--- config.mk ---
export PLATFORM = ihp-sg13g2
export DESIGN_NAME = dmem_arbiter
export DESIGN_NICKNAME = d
export VERILOG_FILES = /design/src/rtl/dmem_arbiter.sv
export SDC_FILE = /design/constraint.sdc
export NUM_CORES = 1
export LEC_CHECK = 0
export ABC_CLOCK_PERIOD_IN_PS = 1100
export BUFFER_PORTS_ARGS = -buffer_cell sg13g2_buf_2
export CELL_PAD_IN_SITES_DETAIL_PLACEMENT = 1
export CELL_PAD_IN_SITES_GLOBAL_PLACEMENT = 2
export CORE_MARGIN = 20
export CORE_UTILIZATION = 26
export CTS_BUF_LIST = sg13g2_buf_4 sg13g2_buf_8 sg13g2_buf_16
export DETAILED_ROUTE_END_ITERATION = 8
export PLACE_DENSITY = 0.79
export SYNTH_ARGS = -nofsm -noshare
export SYNTH_HDL_FRONTEND = slang
export SYNTH_SLANG_ARGS = --single-unit
--- constraint.sdc ---
create_clock -name clk -period 1.1 [get_ports clk]
set_input_delay 0.055 -clock clk [delete_from_list [all_inputs] [get_ports clk]]
set_output_delay 0.055 -clock clk [all_outputs]
set_load 0.1 [all_outputs]
--- src/rtl/dmem_arbiter.sv ---
// Single-port memory arbiter shared by the instruction fetch and MEM stages.
// A data access wins over a fetch in the same cycle. A store completes in the
// cycle it issues. A load or fetch waits LAT cycles for mem_rdata.
// Served flags stop a stalled pipeline from issuing the same access twice.
module dmem_arbiter #(
  parameter int AW  = 32,
  parameter int DW  = 32,
  parameter int LAT = 2
) (
  input  logic            clk,
  input  logic            reset_n,
  input  logic            if_req,
  input  logic [AW-1:0]   if_addr,
  output logic [DW-1:0]   if_rdata,
  output logic            if_stall,
  input  logic            dm_read,
  input  logic            dm_write,
  input  logic [AW-1:0]   dm_addr,
  input  logic [DW-1:0]   dm_wdata,
  input  logic [DW/8-1:0] dm_wstrb,
  output logic [DW-1:0]   dm_rdata,
  output logic            dm_stall,
  input  logic            pipe_adv,
  output logic            mem_en,
  output logic            mem_we,
  output logic [AW-1:0]   mem_addr,
  output logic [DW-1:0]   mem_wdata,
  output logic [DW/8-1:0] mem_wstrb,
  input  logic [DW-1:0]   mem_rdata
);

  localparam logic [1:0] IDLE    = 2'd0;
  localparam logic [1:0] DM_WAIT = 2'd1;
  localparam logic [1:0] IF_WAIT = 2'd2;

  localparam logic [3:0] LAT_CNT = 4'(LAT);

  logic [1:0]    state;
  logic [3:0]    cnt;
  logic          dm_served;
  logic          if_served;
  logic [DW-1:0] dm_hold;
  logic [DW-1:0] if_hold;

  logic dm_pend;
  logic if_pend;
  logic issue_dm;
  logic issue_if;
  logic store_done;
  logic dm_done;
  logic if_done;

  // Request decode and completion detection; reset_n gates everything so all outputs read 0 in reset
  always_comb begin
    dm_pend    = reset_n & (dm_read | dm_write) & ~dm_served;
    if_pend    = reset_n & if_req & ~if_served;
    issue_dm   = (state == IDLE) & dm_pend;
    issue_if   = (state == IDLE) & ~dm_pend & if_pend;
    store_done = issue_dm & dm_write;
    dm_done    = reset_n & (state == DM_WAIT) & (cnt == LAT_CNT);
    if_done    = reset_n & (state == IF_WAIT) & (cnt == LAT_CNT);
  end

  // Memory command, stall and read-data outputs
  always_comb begin
    mem_en    = issue_dm | issue_if;
    mem_we    = store_done;
    mem_addr  = '0;
    mem_wdata = '0;
    mem_wstrb = '0;
    if (issue_dm) begin
      mem_addr  = dm_addr;
      mem_wdata = dm_wdata;
      mem_wstrb = dm_wstrb;
    end else if (issue_if) begin
      mem_addr  = if_addr;
    end
    dm_stall = dm_pend & ~store_done & ~dm_done;
    if_stall = if_pend & ~if_done;
    dm_rdata = dm_done ? mem_rdata : dm_hold;
    if_rdata = if_done ? mem_rdata : if_hold;
  end

  // FSM, latency counter, served flags and read-data hold registers
  always_ff @(posedge clk or negedge reset_n) begin
    if (!reset_n) begin
      state     <= IDLE;
      cnt       <= '0;
      dm_served <= 1'b0;
      if_served <= 1'b0;
      dm_hold   <= '0;
      if_hold   <= '0;
    end else begin
      case (state)
        IDLE: begin
          if (issue_dm && !dm_write) begin
            state <= DM_WAIT;
            cnt   <= 4'd1;
          end else if (issue_if) begin
            state <= IF_WAIT;
            cnt   <= 4'd1;
          end
        end
        DM_WAIT, IF_WAIT: begin
          if (dm_done || if_done) begin
            state <= IDLE;
            cnt   <= '0;
          end else begin
            cnt   <= cnt + 4'd1;
          end
        end
        default: begin
          state <= IDLE;
          cnt   <= '0;
        end
      endcase

      if (dm_done) dm_hold <= mem_rdata;
      if (if_done) if_hold <= mem_rdata;

      if (pipe_adv) begin
        dm_served <= 1'b0;
        if_served <= 1'b0;
      end else begin
        if (store_done || dm_done) dm_served <= 1'b1;
        if (if_done)               if_served <= 1'b1;
      end
    end
  end

endmodule

==> impl_metrics.csv, run 1 <==
group,metric,value,unit
sta,fin_skew,0.00536,ns
cts,cts_tree,"built",
sta,final_hold_viol_count,0,
drt,dr.first_iter.drc_count,260,
sta,setup_tns,-55.52,ns
drt,viasPerCell,5.73,
floorplanning,num_rows,41,
yosys,synth.mux.area_fraction,17.8,%
grt,grt_pass1_vias,4395,
sta,fin_crit_sh,144,%
drt,dr.pass1.iters,4,
worst_setup_path,crit_fanout,8,
sta,drv_fanout,1,
drt,wl,32600,um
place,dp_hpwl,23000,um
yosys,yosysWarningCount,1,
layout,syn2layout_area_growth,165,%
grt,grt_max_degree,17,
yosys,syn-num-nets,452,
place,gp_congestion,0.577,
worst_setup_path,cp_data_arrival_time,1.53,ns
yosys,synthSimpleGateAreaFrac,14.0,%
cts,clock_path_buffers,2,
sta,maxSlewViolCount,0,
yosys,synth-compound-area-share,7.45,%
sta,fin_crit,1.58,ns
run,drv_cap,0,
cts,clock-root-buffer,"buf_8",
cts,cts_buffers,17,
worst_setup_path,cp.required,1.04,ns
sta,worst_pin_slew,0.312,ns
grt,antenna_found_initial,0,
layout,drive_above_1_share,68.5,%
floorplanning,start_util,26.7,%
floorplanning,core-area,0.0245,mm2
layout,final-instance-count-excl-fill,759,
drt,wl_per_cell,43.0,um
run_status,violations,"fanout limit, setup timing",
drt,vias,4352,
layout,antennaDiodeCount,0,
place,post_dp_cell_area,0.0147,mm2
worst_setup_path,crit_type,"reg2out",
grt,grt_first_pass_wirelength,41800,um
layout,final_core_util,70.8,%
place,placedCellCount,646,
worst_hold_path,hold_depth,2,
grt,globalRouteOverflowTotal,0,
grt,grt_use_total,9.98,%
layout,fin_area,0.0174,mm2
worst_setup_path,end_kind,"output pin",
sta,slew_headroom,87.6,%
floorplanning,ios,274,
floorplanning,dieArea,0.0395,mm2
floorplanning,taps,0,
sta,setup_viol,205,
worst_setup_path,worst_setup_path_start_kind,"flop",
pwr,power.density,1500,mW/mm2
run_status,outcome,"finished with violations",
worst_setup_path,reg2reg_depth,9,
drt,drc,0,
pwr,peakVddDrop,0.0155,V
cts,insertion_delay,0.29,ns
yosys,synth_area,0.00656,mm2
pwr,p_leak,0.689,uW
sta,fin_ws,-0.484,ns
yosys,synth_xor_area_share,0.664,%
yosys,ys_seq_area_share,53.8,%
layout,fin_nets,891,
sta,timing.fmax,631,MHz
yosys,syn_avg_cell_area,20.9,um2
yosys,yosysUniqueCellTypes,31,
yosys,synth_seq_cells,72,
place,port_buffers,273,
sta,rsz0062_at_grt,"true",
yosys,synth_comb_area_leader,"multiplexers",
cts,cts_max_level,4,
yosys,post_synth_inst_count,314,
cts,path_clk_slew,0.03,ns
drt,detail-route-antenna-nets,0,
worst_hold_path,hold_path_class,"in2reg",
floorplanning,die_h,199,um
cts,clkSinkCount,72,
floorplanning,die_w,199,um
-- worst paths after layout --
| path | startpoint | endpoint | slack [ns] |
|---|---|---|---|
| worst max-delay path | cnt[0]$_DFFE_PN0P_ | if_rdata[19] | -0.48 |
| worst min-delay path | mem_rdata[25] | dm_hold[25]$_DFF_PN0_ | 0.02 |
| worst max register to register | cnt[0]$_DFFE_PN0P_ | if_hold[7]$_DFF_PN0_ | -0.27 |
| worst min register to register | dm_hold[30]$_DFF_PN0_ | dm_hold[30]$_DFF_PN0_ | 0.36 |
| max in group asynchronous | reset_n | dm_hold[16]$_DFF_PN0_ | 0.22 |
| min in group asynchronous | reset_n | cnt[3]$_DFFE_PN0P_ | 0.10 |
-- final cells by class --
cell class,instances,area [um2]
Sequential cell,72,3540
Multi-Input combinational cell,217,2940
Clock buffer,17,749
Timing Repair Buffer,441,10100
Fill cell,1232,7170
Inverter,4,27.2
Clock inverter,8,43.5
-- cells by family after synthesis --
kind of cell	after synthesis
AND/OR/NAND/NOR	105
buffers and inverters	25
AO/OA/AOI/OAI	45
flip-flops	72
XOR/XNOR	3
multiplexers	64
-- cells in the mapped netlist (all sizes together) --
cell type | n | share of area [%]
dfrbpq | 72 | 54
mux2 | 64 | 18
nor2 | 44 | 4.9
and2 | 36 | 5.0
a22oi | 33 | 5.5
buf | 21 | 6.0
nand2b | 9 | 1.5
a21oi | 6 | 0.91
inv | 4 | 0.33
nor3 | 4 | 0.66
a21o | 3 | 0.58
nand2 | 3 | 0.33
nor2b | 3 | 0.47
o21ai | 2 | 0.28
or2 | 2 | 0.28
xor2 | 2 | 0.44
a221oi | 1 | 0.22
nand3 | 1 | 0.14
nand3b | 1 | 0.19
nor4 | 1 | 0.33
or3 | 1 | 0.22
xnor2 | 1 | 0.22
-- registers in the layout, indices dropped and copies added, names as in the netlist --
register   flops
dm_hold       32
if_hold       32
cnt            4
state          2
dm_served      1
if_served      1
-- stage by stage --
| step | setup WS, ns | hold slack, ns | total power [uW] |
|---|---|---|---|
| 2_1_floorplan | -0.259 | 0.108 | 12900 |
| 3_3_place_gp | -0.0440 | 0.177 | 20900 |
| 3_5_place_dp | -0.0946 | 0.181 | 21200 |
| 4_1_cts | -0.458 | 0.00132 | 25100 |
| 5_1_grt | -0.575 | 0.00516 | 26600 |
| 6_report | -0.484 | 0.0189 | 26000 |
-- per-layer routing --
layer / vias to the layer above / routed length (um) / track usage (%) / part of all wire, %
Metal1: 2034 / - / - / -
Metal2: 2191 / 19600 / 29.1 / 60
Metal3: 125 / 11500 / 12.6 / 35
Metal4: 2 / 1450 / 0.216 / 4.4
Metal5: - / 18 / 0 / 0.055
-- cell usage in the layout, fill, tap and decap left out, drive strengths merged, types with 2 or more instances in the layout --
master,netlist,layout
buf,21,448
dfrbpq,72,72
mux2,64,64
nor2,44,44
and2,36,36
a22oi,33,33
inv,4,12
dlygate4sd3,0,10
nand2b,9,9
a21oi,6,6
nor3,4,4
nand2,3,3
a21o,3,3
nor2b,3,3
or2,2,2
xor2,2,2
o21ai,2,2
-- power breakdown --
group,switching (uW),total [uW],internal (uW)
clock network,1010,3210,2200
registers,287,5480,5190
logic,8800,17300,8500
-- repair_timing --
action,in CTS,in global routing
pin swaps,72,42
hold endpoints to repair,6,6
resized for setup,95,48
setup buffers,51,43
endpoints found under the setup margin,193,202
hold buffers,4,6
-- critical path, stage by stage, from the launching register on --
cell and delay, ns:
dfrbpq_2 0.19, nand2b_2 0.13, buf_1 0.12, nor4_2 0.13, buf_2 0.15, buf_8 0.10, buf_16 0.08, mux2_2 0.22
buf_16 0.11
Power figures use the tool's default switching activity.
==> run 2: changes to the inputs <==
PLACE_DENSITY = 0.8   (was 0.79)
==> run 2 against run 1 <==
  * The flow still finishes with violations (fanout limit, setup timing)
  * Die area unchanged
  * Critical path depth decreased by 1
  * Utilization decreased by 2.6 points
  * Design area decreased by 3.6%
  * Clock skew decreased by 0.0017 ns
  * Non-clock buffer count decreased by 39
==> impl_metrics.csv, run 2 (synthesis gave the netlist of run 1 again) <==
group,metric,value,unit
layout,layout_commonest_cell,"buf_16",
cts,cts_buffers,17,
sta,slew_headroom,88.9,%
cts,clkSinkCount,72,
layout,fillers,1228,
sta,drv_fanout,1,
grt,grt_first_pass_wirelength,41900,um
drt,wl,31700,um
drt,dr.first_iter.drc_count,235,
grt,globalRouteOverflowTotal,0,
cts,clock-root-buffer,"buf_8",
place,placedCellCount,632,
grt,grt_use_total,10.0,%
cts,cts_tree,"built",
drt,drc,0,
sta,timing.fmax,642,MHz
place,gp_congestion,0.585,
cts,path_clk_slew,0.03,ns
worst_setup_path,worst_setup_path_start_kind,"flop",
sta,rsz0062_at_grt,"true",
worst_setup_path,crit_fanout,8,
floorplanning,ios,274,
sta,setup_viol,198,
layout,antennaDiodeCount,0,
drt,viasPerCell,5.81,
sta,final_hold_viol_count,0,
floorplanning,num_rows,41,
worst_setup_path,end_kind,"output pin",
floorplanning,core-area,0.0245,mm2
run_status,violations,"fanout limit, setup timing",
grt,antenna_found_initial,0,
sta,fin_crit,1.56,ns
sta,fin_skew,0.00367,ns
layout,drive_above_1_share,70.1,%
cts,clock_path_buffers,2,
worst_hold_path,hold_path_class,"in2reg",
floorplanning,taps,0,
layout,syn2layout_area_growth,156,%
grt,grt_max_degree,17,
layout,final-instance-count-excl-fill,720,
pwr,power.density,1510,mW/mm2
place,dp_hpwl,22600,um
drt,detail-route-antenna-nets,0,
pwr,peakVddDrop,0.0296,V
sta,holdWs,0.0145,ns
grt,grt_pass1_vias,4365,
sta,fin_crit_sh,142,%
layout,fin_nets,852,
floorplanning,die_w,199,um
pwr,p_leak,0.722,uW
worst_setup_path,cp.required,1.04,ns
run,drv_cap,0,
layout,final_core_util,68.2,%
cts,insertion_delay,0.29,ns
sta,fin_ws,-0.458,ns
worst_setup_path,crit_type,"reg2out",
cts,cts_max_level,4,
drt,wl_per_cell,44.0,um
layout,reg.largest.list,"dm_hold: 32 flops, if_hold: 32 flops, cnt: 4 flops",
worst_setup_path,cp_data_arrival_time,1.50,ns
floorplanning,die_h,199,um
run_status,outcome,"finished with violations",
place,port_buffers,273,
layout,final_cell_mix,"165 x buf_16, 156 x buf_2, 69 x dfrbpq_1",
floorplanning,dieArea,0.0395,mm2
sta,worst_pin_slew,0.278,ns
floorplanning,start_util,26.7,%
drt,dr.pass1.iters,4,
sta,maxSlewViolCount,0,
drt,vias,4181,
==> run 2: layer usage <==
layer | wire length (um) | track usage (%)
Metal2 | 18800 | 28.8
Metal5 | 0 | 0
Metal3 | 11400 | 13.0
Metal4 | 1410 | 0.318
==> run 2: critical path: stages (launching register included) <==
cell,delay (ns)
dfrbpq_1,0.17
nand2b_2,0.11
buf_2,0.09
nor4_2,0.23
buf_2,0.18
buf_8,0.10
mux2_2,0.21
buf_16,0.11
==> run 2: per-stage QoR <==
stage / total power [uW] / setup WS (ns) / cell area, um2 / TNS, ns
CTS: 24900 / -0.373 / 16300 / -36.17
detailed placement: 21100 / -0.0689 / 14600 / -1.84
floorplan: 12900 / -0.259 / 6870 / -10.42
global route: 25900 / -0.563 / 16800 / -65.79
global placement: 20800 / -0.00762 / 14600 / -0.0516
finish: 25300 / -0.458 / 16800 / -48.32
==> run 2: repair_timing <==
| action | CTS | global route |
|---|---|---|
| endpoints found under the hold margin | 5 | 4 |
| pin swaps | 60 | 31 |
| setup buffers | 43 | 31 |
| gates resized for setup | 76 | 40 |
| endpoints found under the setup margin | 162 | 200 |
| hold buffers | 4 | 4 |
==> run 2: area by class of cell <==
class | count | area (um2) | share of cell area [%]
clock inverters | 8 | 43.5 | 0.260
multi-input cells | 217 | 2950 | 17.6
repair buffers | 402 | 9450 | 56.4
clock buffers | 17 | 749 | 4.47
flip-flops and latches | 72 | 3530 | 21.1
inverters | 4 | 34.5 | 0.206
==> run 2: worst paths after layout <==
| check | cells past startpoint | slack [ns] | startpoint | endpoint |
|---|---|---|---|---|
| max in group asynchronous | 4 | 0.30 | reset_n | if_hold[19]$_DFF_PN0_ |
| hold / removal | 2 | 0.01 | mem_rdata[24] | dm_hold[24]$_DFF_PN0_ |
| min in group asynchronous | 2 | 0.19 | reset_n | state[0]$_DFFE_PN0P_ |
| hold reg to reg | 1 | 0.37 | dm_hold[3]$_DFF_PN0_ | dm_hold[3]$_DFF_PN0_ |
| setup / recovery | 7 | -0.46 | cnt[3]$_DFFE_PN0P_ | if_rdata[8] |
| setup reg to reg | 7 | -0.22 | cnt[3]$_DFFE_PN0P_ | if_hold[11]$_DFF_PN0_ |
==> run 2: report_power, final <==
| group | switching (uW) | internal (uW) | total (uW) |
|---|---|---|---|
| registers | 299 | 5190 | 5490 |
| logic | 8610 | 7990 | 16600 |
| clock network | 1010 | 2200 | 3200 |
==> run 3: changes to the inputs <==
ABC_CLOCK_PERIOD_IN_PS = 1350   (was 1100)
CORE_UTILIZATION = 24   (was 26)
CTS_BUF_LIST = default   (was sg13g2_buf_4 sg13g2_buf_8 sg13g2_buf_16)
MAX_ROUTING_LAYER = Metal4   (was default)
PLACE_DENSITY = 0.77   (was 0.8)
clock period = 1.35 ns   (was 1.1 ns; I/O delays follow)
==> run 3 against run 2 <==
  * The run still ends with fanout limit, setup timing unresolved
  * Via count grew 12%
  * Setup slack improved by 0.21 ns
  * Combinational power is 16% lower
  * Largest power group unchanged
==> impl_metrics.csv, run 3 (synthesis gave the netlist of run 1 again) <==
group,metric,value,unit
sta,fin_ws,-0.252,ns
worst_setup_path,cp_data_arrival_time,1.53,ns
drt,wl_per_cell,49.4,um
worst_hold_path,hold_path_class,"in2reg",
run_status,outcome,"finished with violations",
cts,clkSinkCount,72,
layout,syn2layout_area_growth,163,%
layout,fillers,1392,
sta,fin_skew,0.0142,ns
cts,path_clk_slew,0.03,ns
sta,holdWs,0.0235,ns
layout,fin_nets,887,
sta,worst_pin_slew,0.333,ns
floorplanning,dieArea,0.0421,mm2
drt,dr.pass1.iters,4,
floorplanning,core-area,0.0268,mm2
layout,antennaDiodeCount,0,
drt,dr.first_iter.drc_count,397,
sta,maxSlewViolCount,0,
floorplanning,die_h,205,um
sta,timing.fmax,624,MHz
run_status,violations,"fanout limit, setup timing",
drt,wl,37300,um
pwr,power,21100,uW
sta,rsz0062_at_grt,"true",
layout,final_cell_mix,"174 x buf_16, 148 x buf_2, 95 x buf_1",
grt,antenna_found_initial,0,
cts,cts_tree,"built",
place,port_buffers,273,
grt,grt_max_degree,17,
drt,viasPerCell,6.19,
place,dp_hpwl,22500,um
sta,setup_viol,147,
sta,drv_fanout,1,
cts,clock-root-buffer,"buf_8",
cts,cts_buffers,17,
cts,cts_max_level,4,
worst_setup_path,cp.required,1.28,ns
worst_setup_path,crit_fanout,8,
worst_setup_path,end_kind,"output pin",
floorplanning,start_util,24.4,%
floorplanning,die_w,205,um
sta,fin_crit,1.60,ns
place,post_dp_cell_area,0.0141,mm2
grt,globalRouteOverflowTotal,0,
worst_setup_path,worst_setup_path_start_kind,"flop",
floorplanning,num_rows,43,
sta,slew_headroom,86.7,%
worst_setup_path,r2r_setup_slack,-0.23,ns
run,drv_cap,0,
place,gp_congestion,0.732,
layout,fin_area,0.0173,mm2
sta,setup_tns,-22.55,ns
pwr,power.density,1220,mW/mm2
floorplanning,ios,274,
cts,clock_path_buffers,2,
drt,detail-route-antenna-nets,0,
layout,layout_commonest_cell,"buf_16",
grt,grt_use_total,14.3,%
cts,insertion_delay,0.31,ns
drt,drc,0,
pwr,p_leak,0.840,uW
pwr,peakVddDrop,0.00924,V
grt,grt_first_pass_wirelength,45600,um
layout,final_core_util,64.4,%
sta,fin_crit_sh,119,%
worst_setup_path,crit_type,"reg2out",
sta,final_hold_viol_count,0,
layout,reg.largest.list,"dm_hold: 32 flops, if_hold: 32 flops, cnt: 4 flops",
layout,drive_above_1_share,67.2,%
floorplanning,taps,0,
drt,vias,4672,
grt,grt_pass1_vias,4524,
run 3: changes by cell type in the layout (fill, tap and decap cells not counted), sizes merged:
cell and change:
dlygate4sd3 -1, buf +36
run 3: worst max-delay path, cell delays in order (launching register included):
cell and delay [ns]:
dfrbpq_1 0.24, nand2b_2 0.11, or3_2 0.20, nor2b_2 0.13, buf_8 0.14, buf_16 0.08
mux2_2 0.22, buf_16 0.11
run 3: power by group:
part           total (uW)  switching (uW)  internal (uW)
clock network        2630             842           1790
registers            4550             318           4230
logic               13900            7290           6630
run 3: area by class of cell:
| cell class | instances | area [um2] | area share [%] |
|---|---|---|---|
| multi-input cells | 217 | 2950 | 17.1 |
| inverters | 4 | 25.4 | 0.147 |
| clock inverters | 8 | 43.5 | 0.252 |
| flip-flops and latches | 72 | 3540 | 20.5 |
| repair buffers | 437 | 9970 | 57.7 |
| clock buffers | 17 | 749 | 4.34 |
run 3: what timing repair did:
item	CTS	global route
resized for setup	176	63
setup buffers	80	46
hold buffers	2	5
endpoints found under the hold margin	3	6
setup endpoints to repair	135	139
pin swaps	52	32
run 3: routing by layer:
metal	GRT usage [%]	part of all wire (%)	wire (um)	vias to the layer above
Metal5	-	0	0	-
Metal4	0.0533	4.1	1530	0
Metal3	12.6	34	12700	161
Metal2	30.8	62	23000	2484
Metal1	-	-	-	2027
run 3: stage by stage:
stage | cells | setup WS [ns]
6_report | 755 | -0.252
5_1_grt | 755 | -0.353
4_1_cts | 721 | -0.168
3_5_place_dp | 615 | 0.0205
3_3_place_gp | 615 | 0.109
2_1_floorplan | 314 | -0.0213
run 3: final timing paths:
| kind | depth (start not counted) | from | to |
|---|---|---|---|
| min in group asynchronous | 2 | reset_n | if_hold[28]$_DFF_PN0_ |
| worst max register to register | 15 | if_served$_DFFE_PN0P_ | state[1]$_DFFE_PN0P_ |
| worst min-delay path | 2 | mem_rdata[2] | if_hold[2]$_DFF_PN0_ |
| max in group asynchronous | 5 | reset_n | dm_hold[0]$_DFF_PN0_ |
| worst min register to register | 1 | if_hold[7]$_DFF_PN0_ | if_hold[7]$_DFF_PN0_ |
| worst max-delay path | 7 | cnt[1]$_DFFE_PN0P_ | dm_rdata[13] |
